File: config.mk
export PLATFORM = asap7
export DESIGN_NAME = uart_rx_byte
export DESIGN_NICKNAME = d
export VERILOG_FILES = /design/src/rtl/uart_rx_pkg.sv /design/src/rtl/uart_rx_bit_timer.sv /design/src/rtl/uart_rx_byte.sv
export SDC_FILE = /design/constraint.sdc
export NUM_CORES = 1
export LEC_CHECK = 0
export BUFFER_PORTS_ARGS = -buffer_cell BUFx2_ASAP7_75t_R
export CORE_UTILIZATION = 31
export CORNER = BC
export DETAILED_ROUTE_END_ITERATION = 12
export GPL_ROUTABILITY_DRIVEN = 0
export PLACE_DENSITY = 0.59
export SYNTH_ARGS = -nofsm -noshare
export SYNTH_HDL_FRONTEND = slang
export SYNTH_SLANG_ARGS = --single-unit
File: constraint.sdc
# times in ps, capacitances in fF
create_clock -name clk -period 270 [get_ports clk]
set_clock_uncertainty 5 [all_clocks]
set_input_delay 54 -clock clk [delete_from_list [all_inputs] [get_ports clk]]
set_output_delay 54 -clock clk [all_outputs]
set_load 5 [all_outputs]
File: src/rtl/uart_rx_pkg.sv
// Shared definitions for the uart_rx_byte receiver.
//   uart_rx_state_e  : receiver FSM states
//   UART_DATA_BITS   : data bits per frame
//   UART_IDLE_LEVEL  : line level when idle / stop bit level
package uart_rx_pkg;

  localparam int unsigned UART_DATA_BITS  = 8;
  localparam logic        UART_IDLE_LEVEL = 1'b1;

  typedef enum logic [2:0] {
    IDLE,
    START,
    DATA,
    PARITY,
    STOP,
    BREAK
  } uart_rx_state_e;

endpackage

File: src/rtl/uart_rx_bit_timer.sv
// Bit-period timer for the UART receiver.
// The counter runs 0..CLKS_PER_BIT-1 and wraps; restart forces it to 0 on
// the next edge so every FSM state starts with a fresh count.
// Ports:
//   clk       in  clock
//   reset_n   in  asynchronous active-low reset
//   restart   in  reload counter to 0
//   mid_tick  out high while count == CLKS_PER_BIT/2-1 (start-bit centre)
//   bit_tick  out high while count == CLKS_PER_BIT-1 (one bit after a mid point)
module uart_rx_bit_timer #(
  parameter int unsigned CLKS_PER_BIT = 8
) (
  input  logic clk,
  input  logic reset_n,
  input  logic restart,
  output logic mid_tick,
  output logic bit_tick
);

  localparam int unsigned CNT_W = (CLKS_PER_BIT > 1) ? $clog2(CLKS_PER_BIT) : 1;
  localparam logic [CNT_W-1:0] MID_CNT  = CNT_W'(CLKS_PER_BIT / 2 - 1);
  localparam logic [CNT_W-1:0] LAST_CNT = CNT_W'(CLKS_PER_BIT - 1);

  logic [CNT_W-1:0] cnt;

  always_ff @(posedge clk or negedge reset_n) begin
    if (!reset_n) begin
      cnt <= '0;
    end else if (restart || cnt == LAST_CNT) begin
      cnt <= '0;
    end else begin
      cnt <= cnt + CNT_W'(1);
    end
  end

  // A state entered with restart at edge T sees mid_tick at T+CLKS_PER_BIT/2
  // and bit_tick at T+CLKS_PER_BIT, i.e. one full bit after the previous sample.
  assign mid_tick = (cnt == MID_CNT);
  assign bit_tick = (cnt == LAST_CNT);

endmodule

File: src/rtl/uart_rx_byte.sv
// 8N1 UART receiver with a valid/ready byte output.
// Optional feature: define UART_RX_PARITY_EN to receive 8 data bits plus a
// parity bit (sense set by PARITY_ODD: 0 = even, 1 = odd).
// Ports:
//   clk            in   clock
//   reset_n        in   asynchronous active-low reset
//   rx_in          in   raw UART line, idles high, asynchronous to clk
//   data_out       out  last accepted byte, LSB = first data bit
//   valid_out      out  data_out holds an unconsumed byte
//   ready_in       in   consumer takes data_out when valid_out && ready_in
//   frame_err_out  out  one-cycle pulse: bad stop (or parity) bit, byte dropped
//   overrun_out    out  one-cycle pulse: new byte dropped, previous still pending
module uart_rx_byte #(
  parameter int unsigned CLKS_PER_BIT = 8,
  parameter int unsigned PARITY_ODD   = 0
) (
  input  logic       clk,
  input  logic       reset_n,
  input  logic       rx_in,
  output logic [7:0] data_out,
  output logic       valid_out,
  input  logic       ready_in,
  output logic       frame_err_out,
  output logic       overrun_out
);

  import uart_rx_pkg::*;

  localparam int unsigned BIT_IDX_W = $clog2(UART_DATA_BITS);
  localparam logic [BIT_IDX_W-1:0] LAST_BIT = BIT_IDX_W'(UART_DATA_BITS - 1);

  uart_rx_state_e state, state_next;

  logic [1:0]                sync;
  logic                      rx_s;
  logic                      restart;
  logic                      mid_tick;
  logic                      bit_tick;
  logic                      sample_data;
  logic                      stop_sample;
  logic [BIT_IDX_W-1:0]      bit_idx;
  logic [UART_DATA_BITS-1:0] shift_reg;
  logic                      parity_ok;
  logic                      byte_good;
  logic                      frame_bad;

  // Two-flop synchroniser, reset to the idle level so reset release is quiet.
  always_ff @(posedge clk or negedge reset_n) begin
    if (!reset_n) begin
      sync <= {2{UART_IDLE_LEVEL}};
    end else begin
      sync <= {sync[0], rx_in};
    end
  end

  assign rx_s = sync[1];

  uart_rx_bit_timer #(
    .CLKS_PER_BIT(CLKS_PER_BIT)
  ) u_timer (
    .clk     (clk),
    .reset_n (reset_n),
    .restart (restart),
    .mid_tick(mid_tick),
    .bit_tick(bit_tick)
  );

  // State register
  always_ff @(posedge clk or negedge reset_n) begin
    if (!reset_n) begin
      state <= IDLE;
    end else begin
      state <= state_next;
    end
  end

  // Next-state logic
  always_comb begin
    state_next = state;
    case (state)
      IDLE: begin
        if (rx_s != UART_IDLE_LEVEL) state_next = START;
      end
      START: begin
        if (mid_tick) state_next = (rx_s == UART_IDLE_LEVEL) ? IDLE : DATA;
      end
      DATA: begin
        if (bit_tick && bit_idx == LAST_BIT) begin
`ifdef UART_RX_PARITY_EN
          state_next = PARITY;
`else
          state_next = STOP;
`endif
        end
      end
      PARITY: begin
        if (bit_tick) state_next = STOP;
      end
      STOP: begin
        if (bit_tick) state_next = (rx_s == UART_IDLE_LEVEL) ? IDLE : BREAK;
      end
      BREAK: begin
        if (rx_s == UART_IDLE_LEVEL) state_next = IDLE;
      end
      default: state_next = IDLE;
    endcase
  end

`ifdef UART_RX_PARITY_EN
  logic sample_parity;
  logic parity_bit;
`endif

  // Output / strobe logic
  always_comb begin
    restart     = (state_next != state);
    sample_data = (state == DATA) && bit_tick;
    stop_sample = (state == STOP) && bit_tick;
`ifdef UART_RX_PARITY_EN
    sample_parity = (state == PARITY) && bit_tick;
`endif
  end

  always_ff @(posedge clk or negedge reset_n) begin
    if (!reset_n) begin
      bit_idx <= '0;
    end else if (state != DATA) begin
      bit_idx <= '0;
    end else if (sample_data) begin
      bit_idx <= bit_idx + BIT_IDX_W'(1);
    end
  end

  // Shift right so the first data bit ends up in bit 0.
  always_ff @(posedge clk or negedge reset_n) begin
    if (!reset_n) begin
      shift_reg <= '0;
    end else if (sample_data) begin
      shift_reg <= {rx_s, shift_reg[UART_DATA_BITS-1:1]};
    end
  end

`ifdef UART_RX_PARITY_EN
  always_ff @(posedge clk or negedge reset_n) begin
    if (!reset_n) begin
      parity_bit <= 1'b0;
    end else if (sample_parity) begin
      parity_bit <= rx_s;
    end
  end

  assign parity_ok = (((^shift_reg) ^ parity_bit) == 1'(PARITY_ODD));
`else
  logic unused_parity_odd;
  assign unused_parity_odd = (PARITY_ODD != 0);
  assign parity_ok         = 1'b1;
`endif

  // A parity error with a good stop bit still returns to IDLE; only a low
  // stop bit sends the FSM to BREAK. Either way a single frame_err pulse.
  assign byte_good = stop_sample && (rx_s == UART_IDLE_LEVEL) && parity_ok;
  assign frame_bad = stop_sample && !((rx_s == UART_IDLE_LEVEL) && parity_ok);

  // Output register and valid/ready handshake
  always_ff @(posedge clk or negedge reset_n) begin
    if (!reset_n) begin
      data_out      <= '0;
      valid_out     <= 1'b0;
      frame_err_out <= 1'b0;
      overrun_out   <= 1'b0;
    end else begin
      frame_err_out <= frame_bad;
      overrun_out   <= byte_good && valid_out && !ready_in;
      if (byte_good && (!valid_out || ready_in)) begin
        data_out  <= shift_reg;
        valid_out <= 1'b1;
      end else if (valid_out && ready_in) begin
        valid_out <= 1'b0;
      end
    end
  end

endmodule

==> flow_metrics.tcl, run 1 <==
set metrics [dict create \
    status "finished clean" \
    clk_latency_ps 36 \
    cts_root_buffer "BUFx2" \
    r2r_cells 5 \
    final_cells 241 \
    fp.dieH_um 10.4 \
    p_switching_mw 0.203 \
    drt-initial-drc-count 26 \
    regArea_um2 11.4 \
    hpwl_um 226 \
    use_m3 0.0617 \
    path_buf_inv 0 \
    final.setup.tns_ps 0 \
    cts_buffers 5 \
    viasPerCell 5.39 \
    worstPathCellList "NOR3x2 > AND5x2 > OA21x2 > NAND2x1 > OA21x2" \
    io_pins 15 \
    rsz0062_at_grt "false" \
    timing.rr.start "u_timer.cnt[0]$_DFF_PN0_" \
    critPathLaunchType "flop" \
    die_area_um2 107 \
    post-cts-setup-buffer-count 0 \
    setup_violations 0 \
    layout-drive-gt1-share 0.287 \
    wl_m4_um 17 \
    pwr-share-seq 0.448 \
    clock_power_share 0.228 \
    endpoint_kind "flop" \
    worstSetupStartpoint "u_timer.cnt[0]$_DFF_PN0_" \
    ys_top_cells_by_area "DFFASRHQNx1 52%, OA21x2 6.1%, NAND2x1 4.8%, AOI21x1 4.3%, AND3x1 4.0%" \
    initial_core_util 0.322 \
    critPathRequiredTime_ps 289 \
    fin_nets 184 \
    finalWirelength_um 311 \
    syn_to_final_growth_pct 18.4 \
    grt_max_degree 31 \
    cp_common_cell "OA21x2" \
    grt_pass1_vias 1151 \
    overflow 0 \
    combPwrFrac 0.325 \
    wire_per_inst_um 1.29 \
    min_period_ps 221 \
    rr_endpoint "data_out[3]$_DFFE_PN0P_" \
    cts_resized 0 \
    synth_top_area_share 0.525 \
    worst-r2r-setup-slack_ps 49 \
    cts_tree "done" \
    synth_warnings 1 \
    worstMarginPinSlew_ps 98.0 \
    synth_area_um2 21.7 \
    sw_frac_of_total 0.362 \
    top_usage_layer "M2" \
    m2_usage 0.0959 \
    drcViolationCount 0 \
    hold_violations 0 \
    wirelength_m2_um 141 \
    cpPeakStageDelay_ps 65 \
    n_fill_cell 338 \
    clkSlewWorstSetupHoldPaths_ps 19 \
    layout_common_cells "30 x DFFASRHQNx1, 30 x TIEHIx1, 20 x BUFx2, 15 x INVx1, 13 x OA21x2" \
    arrival_ps 240 \
    htreeDepth 2 \
    grtUsagem4 0.0149 \
    num_rows 30 \
    cp-endpoint "data_out[3]$_DFFE_PN0P_" \
    hold_path_class "input port to flop" \
    netlist_instances 137 \
    worstSetupPathType "flop to flop" \
    critPathMaxFanout 16 \
    clk_path_buf_depth 2 \
    max-slew-margin-rel 0.694 \
    synth-seq-area-share 0.525 \
    num_vias 1298 \
    grt_usage 0.0385 \
    drv_cap 0 \
    power.internal_mw 0.357 \
    p_leak_nw 12.4 \
    cts_sinks 30 \
    ant_nets 0 \
    cp_slowest_cell "DFFASRHQNx1" \
    grt_pass1_wl_um 529 \
    die_width_um 10.4 \
    crit_family "simple AND/OR/NAND/NOR gates" \
    max_clock_freq_ghz 4.53 \
    crit_cells 5 \
    m3_length_um 139 \
    synthDistinctLibCells 28 \
    fp.coreArea_um2 67.4 \
    power_mw 0.560 \
    vdd_ir_drop_max_mv 3.58 \
    postCtsHoldBufs 0 \
    dp.cells 233 \
    period_share 0.817 \
    maxSlewViolCount 0 \
    ys_ff_latch 30 \
    diodes 0 \
    firstDrtPassIters 2 \
    powerDensity_mw_per_mm2 21800 \
    multi_input_area_um2 8.47 \
    port_buffers 14 \
    synth_top_cell_by_area "DFFASRHQNx1" \
    synth_area_per_cell_um2 0.158 \
]
final cells by class:
cell class | instances | area share
Clock buffer | 8 | 0.0330
Inverter | 16 | 0.0278
Timing Repair Buffer | 16 | 0.0466
Sequential cell | 30 | 0.443
Tap cell | 60 | 0.0682
Multi-Input combinational cell | 81 | 0.330
Tie cell | 30 | 0.0511
routing by layer:
layer  share of wire  vias up
M2              0.45      727
M6                 0        0
M5             0.039        0
M1                 -      513
M3              0.45       47
M7                 0        -
M4             0.055       11
per-stage QoR:
stage | cell area, µm² | hold WS, ps | setup slack (ps) | util
final | 25.7 | 9.49 | 49.4 | 0.381
after floorplan | 22.9 | 23.2 | 79.8 | -
after global routing | 25.7 | 6.86 | 44.2 | 0.381
after CTS | 25.7 | 8.16 | 50.0 | 0.381
after global placement | 24.8 | 26.2 | 56.0 | 0.368
after detailed placement | 24.8 | 26.7 | 52.8 | 0.368
cell usage after synthesis:
cell type and instances:
AND2x2 4, AND3x1 10, AND4x1 5, AND5x1 2, AND5x2 1, AO21x1 7
AO32x1 1, AOI21x1 8, BUFx12f 1, BUFx2 4, BUFx3 1, BUFx6f 3
DFFASRHQNx1 30, INVx1 15, INVx2 1, NAND2x1 12, NOR2x1 2, NOR3x2 1
OA211x2 2, OA21x2 13, OAI21x1 3, OR2x2 2, OR3x1 3, OR3x2 1
OR4x1 1, TIEHIx1 1, XNOR2x2 1, XOR2x2 2
cells by family after synthesis:
kind of cell,count (synthesis),synth area share
AO/OA/AOI/OAI,34,0.165
other,1,0.00202
flip-flops,30,0.525
XOR/XNOR,3,0.0222
buffers and inverters,25,0.0827
AND/OR/NAND/NOR,44,0.204
worst min-delay path by stage:
| stage | slack [ps] | to | cells past startpoint | from |
|---|---|---|---|---|
| final | 9 | sync[0]$_DFF_PN1_ | 1 | rx_in |
| after global routing | 7 | sync[0]$_DFF_PN1_ | 1 | rx_in |
| after CTS | 8 | sync[0]$_DFF_PN1_ | 1 | rx_in |
| after detailed placement | 27 | sync[1]$_DFF_PN1_ | 1 | sync[0]$_DFF_PN1_ |
| after global placement | 26 | sync[1]$_DFF_PN1_ | 1 | sync[0]$_DFF_PN1_ |
| after floorplan | 23 | sync[0]$_DFF_PN1_ | 0 | reset_n |
power groups by stage:
stage          Sequential (mW)  Clock (mW)  Combinational (mW)
6_report                 0.251       0.128               0.182
5_1_grt                  0.255       0.135               0.191
4_1_cts                  0.252       0.130               0.183
3_5_place_dp             0.256           0               0.182
3_3_place_gp             0.256           0               0.182
2_1_floorplan            0.233           0               0.201
Note: power is estimated with default switching activity, not from simulation.
==> run 2: changes to the inputs <==
- ABC_AREA: unset -> 1
- clock period: 270 -> 210 ps (I/O delays scaled with it)
==> run 2 against run 1 <==
  * Sequential power increased by 13%
  * Utilization increased by 0.64 points
  * Worst hold slack got worse by 0.25 ps
  * Synthesized cell count increased by 19%
  * Critical endpoint is now data_out[4]$_DFFE_PN0P_
==> flow_metrics.tcl, run 2 <==
set metrics [dict create \
    clkSlewWorstSetupHoldPaths_ps 23 \
    place_area_um2 28.2 \
    grt_max_degree 31 \
    overflow 0 \
    cts_sinks 30 \
    post-synth-top-count-cell "DFFASRHQNx1" \
    port_buffers 14 \
    synth_common_cells "30 x DFFASRHQNx1, 25 x NOR2x1, 23 x INVx1" \
    hold_path_class "input port to flop" \
    async_flop_share 1.00 \
    whs_path_depth 2 \
    clk_path_buf_depth 2 \
    max-slew-margin-rel 0.686 \
    hold_violations 0 \
    worstMarginPinSlew_ps 100 \
    min_period_ps 198 \
    synthDistinctLibCells 25 \
    synth_warnings 1 \
    fin_nets 222 \
    synth_top_cell_by_area "DFFASRHQNx1" \
    hpwl_um 254 \
    rsz0062_at_grt "false" \
    fp.coreArea_um2 75.6 \
    regArea_um2 11.4 \
    grt_usage 0.0408 \
    critPathLaunchType "flop" \
    finalWirelength_um 328 \
    critPathMaxFanout 12 \
    max_clock_freq_ghz 5.05 \
    drt-initial-drc-count 13 \
    die_width_um 10.8 \
    diodes 0 \
    ys_ff_latch 30 \
    top_usage_layer "M2" \
    p_leak_nw 13.9 \
    grtUsagem4 0.0118 \
    use_m3 0.0797 \
    viasPerCell 4.88 \
    htreeDepth 2 \
    ant_nets 0 \
    dp.cells 272 \
    clk_latency_ps 37 \
    multi_input_area_um2 10.4 \
    worstSetupPathType "flop to flop" \
    cts_buffers 5 \
    cts_root_buffer "BUFx2" \
    fp.dieH_um 10.8 \
    grt_pass1_vias 1349 \
    final.setup.tns_ps 0 \
    m2_usage 0.0906 \
    initial_core_util 0.318 \
    die_area_um2 117 \
    design_area_um2 29.3 \
    layout-drive-gt1-share 0.279 \
    maxSlewViolCount 0 \
    drv_cap 0 \
    ys_top_cells_by_area "DFFASRHQNx1 47%, NOR2x1 9.1%, NAND2x1 5.5%, OAI21x1 5.3%, NAND2x2 4.9%" \
    num_rows 32 \
    r2r_cells 9 \
    synth_top_area_share 0.474 \
    status "finished clean" \
    n_fill_cell 402 \
    period_share 0.943 \
    utilization 0.387 \
    synth_area_per_cell_um2 0.147 \
    arrival_ps 216 \
    synth_area_um2 24.0 \
    powerDensity_mw_per_mm2 23000 \
    firstDrtPassIters 2 \
    synth-seq-area-share 0.474 \
    drcViolationCount 0 \
    ys.flop_type "DFFASRHQNx1" \
    cts_tree "done" \
    setup_violations 0 \
    layout_common_cells "30 x DFFASRHQNx1, 30 x TIEHIx1, 25 x NOR2x1, 23 x INVx1, 20 x BUFx2" \
    whs_ps 9.25 \
    final_cells 283 \
    vdd_ir_drop_max_mv 3.76 \
    cts_resized 0 \
    grt_pass1_wl_um 593 \
    endpoint_kind "flop" \
    io_pins 15 \
    num_vias 1381 \
    syn_to_final_growth_pct 22.0 \
    critPathRequiredTime_ps 228 \
    wire_per_inst_um 1.16 \
    netlist_instances 163 \
]
==> run 2: per-layer routing <==
layer	up-vias	wire, µm
M1	571	-
M2	751	135
M3	45	158
M4	14	20
M5	0	14
M6	0	0
M7	-	0
==> run 2: area by class of cell <==
cell class	instances	share of cell area
clock buffer	7	0.0264
clock inverter	1	0.00299
inverter	30	0.0498
multi-input combinational	96	0.355
sequential	30	0.388
tap	64	0.0637
tie	30	0.0448
timing repair buffer	25	0.0692
==> run 2: power by group <==
group,switching [mW],leakage [nW],internal (mW),total [mW]
registers,0.0512,3.34,0.231,0.283
clock network,0.0788,0.663,0.0883,0.167
logic,0.125,9.94,0.0968,0.222
total,0.255,13.9,0.417,0.672
==> run 2: stage by stage <==
stage / setup WS, ps / power [mW]
6_report: 12.0 / 0.672
5_1_grt: 6.05 / 0.702
4_1_cts: 2.56 / 0.678
3_5_place_dp: 7.55 / 0.510
3_3_place_gp: 10.6 / 0.510
2_1_floorplan: 23.0 / 0.484
==> run 2: logic make-up after synthesis <==
group,synth area share
compound gates,0.128
simple gates,0.292
buf+inv,0.0917
xor+xnor,0.0134
other cells,0.00182
flops,0.474
==> run 2: worst max-delay path, cell delays in order (launching register included) <==
cell and delay (ps):
DFFASRHQNx1 42, BUFx3 19, NAND2x2 9, INVx2 8, AND4x1 29, INVx2 9
NOR2x2 23, BUFx6f 23, NAND2x2 7, OAI21x1 5
==> run 2: path summary, 6_finish.rpt <==
kind / end / from / slack, ps
hold reg to reg: sync[1]$_DFF_PN1_ / sync[0]$_DFF_PN1_ / 27
hold / removal: sync[0]$_DFF_PN1_ / rx_in / 9
setup / recovery: data_out[4]$_DFFE_PN0P_ / state[1]$_DFF_PN0_ / 12
min in group asynchronous: data_out[2]$_DFFE_PN0P_ / reset_n / 11
setup reg to reg: data_out[4]$_DFFE_PN0P_ / state[1]$_DFF_PN0_ / 12
max in group asynchronous: sync[0]$_DFF_PN1_ / reset_n / 139
==> run 2: timing repair <==
item | in CTS | in global routing
endpoints found under the setup margin | 0 | 2
hold buffers | 1 | 0
hold endpoints to repair | 1 | 0
setup buffers | 0 | 2
==> run 3: changes to the inputs <==
- REMOVE_ABC_BUFFERS: unset -> 1
- SYNTH_HIERARCHICAL: unset -> 1
- SYNTH_MINIMUM_KEEP_SIZE: unset -> 0
==> run 3 against run 2 <==
  * Utilization rose by 1.9 points
  * Non-clock buffer count increased by 1
  * First-iteration DRC count grew 150%
  * Combinational power up 33%
  * Critical path type unchanged
  * Largest power group is now combinational logic
==> flow_metrics.tcl, run 3 <==
set metrics [dict create \
    min_period_ps 205 \
    grt_max_degree 31 \
    layout_common_cells "30 x DFFASRHQNx1, 30 x TIEHIx1, 29 x INVx1, 20 x NOR2x1, 20 x BUFx2" \
    final_cells 279 \
    die_area_um2 113 \
    drcViolationCount 0 \
    n_fill_cell 379 \
    hold_path_class "input port to flop" \
    cts_root_buffer "BUFx2" \
    ys_ff_latch 30 \
    cts_sinks 30 \
    powerDensity_mw_per_mm2 22400 \
    wire_per_inst_um 1.22 \
    worstSetupStartpoint "u_timer/cnt[2]$_DFF_PN0_" \
    p_leak_nw 14.5 \
    r2r_cells 9 \
    fp.coreArea_um2 71.9 \
    initial_core_util 0.322 \
    overflow 0 \
    post-synth-top-count-cell "DFFASRHQNx1" \
    drt-initial-drc-count 32 \
    synth_top_cell_by_area "DFFASRHQNx1" \
    maxSlewViolCount 0 \
    syn_to_final_growth_pct 26.0 \
    critPathMaxFanout 3 \
    setup_violations 0 \
    layout-drive-gt1-share 0.350 \
    max-slew-margin-rel 0.690 \
    power_mw 0.653 \
    htreeDepth 2 \
    clk_path_buf_depth 2 \
    grt_pass1_vias 1298 \
    worst-r2r-setup-slack_ps 5 \
    synthDistinctLibCells 29 \
    dp.cells 268 \
    max_clock_freq_ghz 4.87 \
    async_flop_share 1.00 \
    dp_slack_ps -0.0635 \
    ant_nets 0 \
    worstSetupPathType "flop to flop" \
    synth_top_area_share 0.491 \
    final.setup.tns_ps 0 \
    netlist_instances 158 \
    drv_cap 0 \
    cp-endpoint "u_timer/cnt[1]$_DFF_PN0_" \
    worstMarginPinSlew_ps 99.3 \
    finalWirelength_um 340 \
    synth_area_per_cell_um2 0.147 \
    port_buffers 14 \
    status "finished clean" \
    rr_endpoint "u_timer/cnt[1]$_DFF_PN0_" \
    hold_violations 0 \
    ys.flop_type "DFFASRHQNx1" \
    num_rows 31 \
    clkSlewWorstSetupHoldPaths_ps 24 \
    arrival_ps 224 \
    num_vias 1358 \
    die_width_um 10.6 \
    cts_tree "done" \
    critPathRequiredTime_ps 228 \
    multi_input_area_um2 9.93 \
    synth_common_cells "30 x DFFASRHQNx1, 29 x INVx1, 24 x NOR2x1" \
    timing.rr.start "u_timer/cnt[2]$_DFF_PN0_" \
    cts_buffers 5 \
    synth-seq-area-share 0.491 \
    fin_ws_ps 4.51 \
    ys_top_cells_by_area "DFFASRHQNx1 49%, NOR2x1 9.1%, NAND2x1 5.7%, INVx1 5.5%, AO21x2 4.0%" \
    rsz0062_at_grt "true" \
    firstDrtPassIters 2 \
    hpwl_um 248 \
    viasPerCell 4.87 \
    synth_warnings 33 \
    diodes 0 \
    endpoint_kind "flop" \
    period_share 0.979 \
    critPathLaunchType "flop" \
    regArea_um2 11.4 \
    grt_usage 0.0409 \
    fp.dieH_um 10.6 \
    clk_latency_ps 37 \
    io_pins 15 \
    grt_pass1_wl_um 591 \
    synth_area_um2 23.2 \
    vdd_ir_drop_max_mv 5.19 \
    fin_nets 220 \
]
## run 3: cell count changes after synthesis, sizes merged, moves of 4 or more
| cell | previous run | this run |
|---|---|---|
| AO21 | 6 | 15 |
| AOI21 | 8 | 0 |
| OAI21 | 11 | 3 |
| NAND2 | 23 | 17 |
| INV | 30 | 34 |
| NOR3 | 5 | 1 |
## run 3: cell type report
| type | count | share of cell area |
|---|---|---|
| tap | 62 | 0.0620 |
| clock buffer | 7 | 0.0285 |
| sequential | 30 | 0.390 |
| clock inverter | 1 | 0.00250 |
| multi-input combinational | 89 | 0.340 |
| timing repair buffer | 26 | 0.0745 |
| inverter | 34 | 0.0575 |
| tie | 30 | 0.0450 |
## run 3: worst min-delay path by stage
stage	to	depth (start not counted)	slack, ps	from
after global placement	sync[1]$_DFF_PN1_	1	26	sync[0]$_DFF_PN1_
after CTS	sync[0]$_DFF_PN1_	2	7	rx_in
final	sync[0]$_DFF_PN1_	2	9	rx_in
after floorplan	sync[0]$_DFF_PN1_	0	11	reset_n
after detailed placement	sync[1]$_DFF_PN1_	1	26	sync[0]$_DFF_PN1_
after global routing	sync[0]$_DFF_PN1_	2	6	rx_in
## run 3: stage by stage
step	hold slack, ps	cell area (µm²)	util
floorplan	11.2	23.8	-
finish	8.51	29.2	0.406
CTS	6.97	28.6	0.399
global placement	26.2	27.4	0.382
global route	5.88	29.2	0.406
detailed placement	26.1	27.4	0.382
## run 3: timing repair
item,in CTS,in global routing
pin swaps,1,9
endpoints found under the setup margin,1,2
hold buffers,1,0
gates resized for setup,0,10
setup buffers,2,0
hold endpoints to repair,1,0
## run 3: per-layer routing
layer	wire [µm]	track usage	vias to the layer above
M1	-	-	566
M2	142	0.0896	743
M3	166	0.0786	39
M4	20	0.0155	10
M5	10	0.0169	0
M6	0	0	0
M7	0	0	-
## run 3: power breakdown
| part | total (mW) | switching (mW) | internal [mW] |
|---|---|---|---|
| registers | 0.181 | 0.0191 | 0.161 |
| logic | 0.295 | 0.167 | 0.128 |
| clock network | 0.178 | 0.0790 | 0.0985 |
| total | 0.653 | 0.265 | 0.388 |
## run 3: logic make-up after synthesis
logic type / share of synthesized area
simple gates: 0.263
flops: 0.491
compound gates: 0.139
other cells: 0.00378
xor+xnor: 0.00693
buf+inv: 0.0963
## run 3: worst max-delay path: stages, from the launching register on
cell,delay (ps)
DFFASRHQNx1,59
AND3x4,32
AND2x4,14
NOR2x2,6
NOR2x1,9
AO31x2,17
NOR2x1,8
NAND2x1,10
AO21x2,22
NOR2x2,7
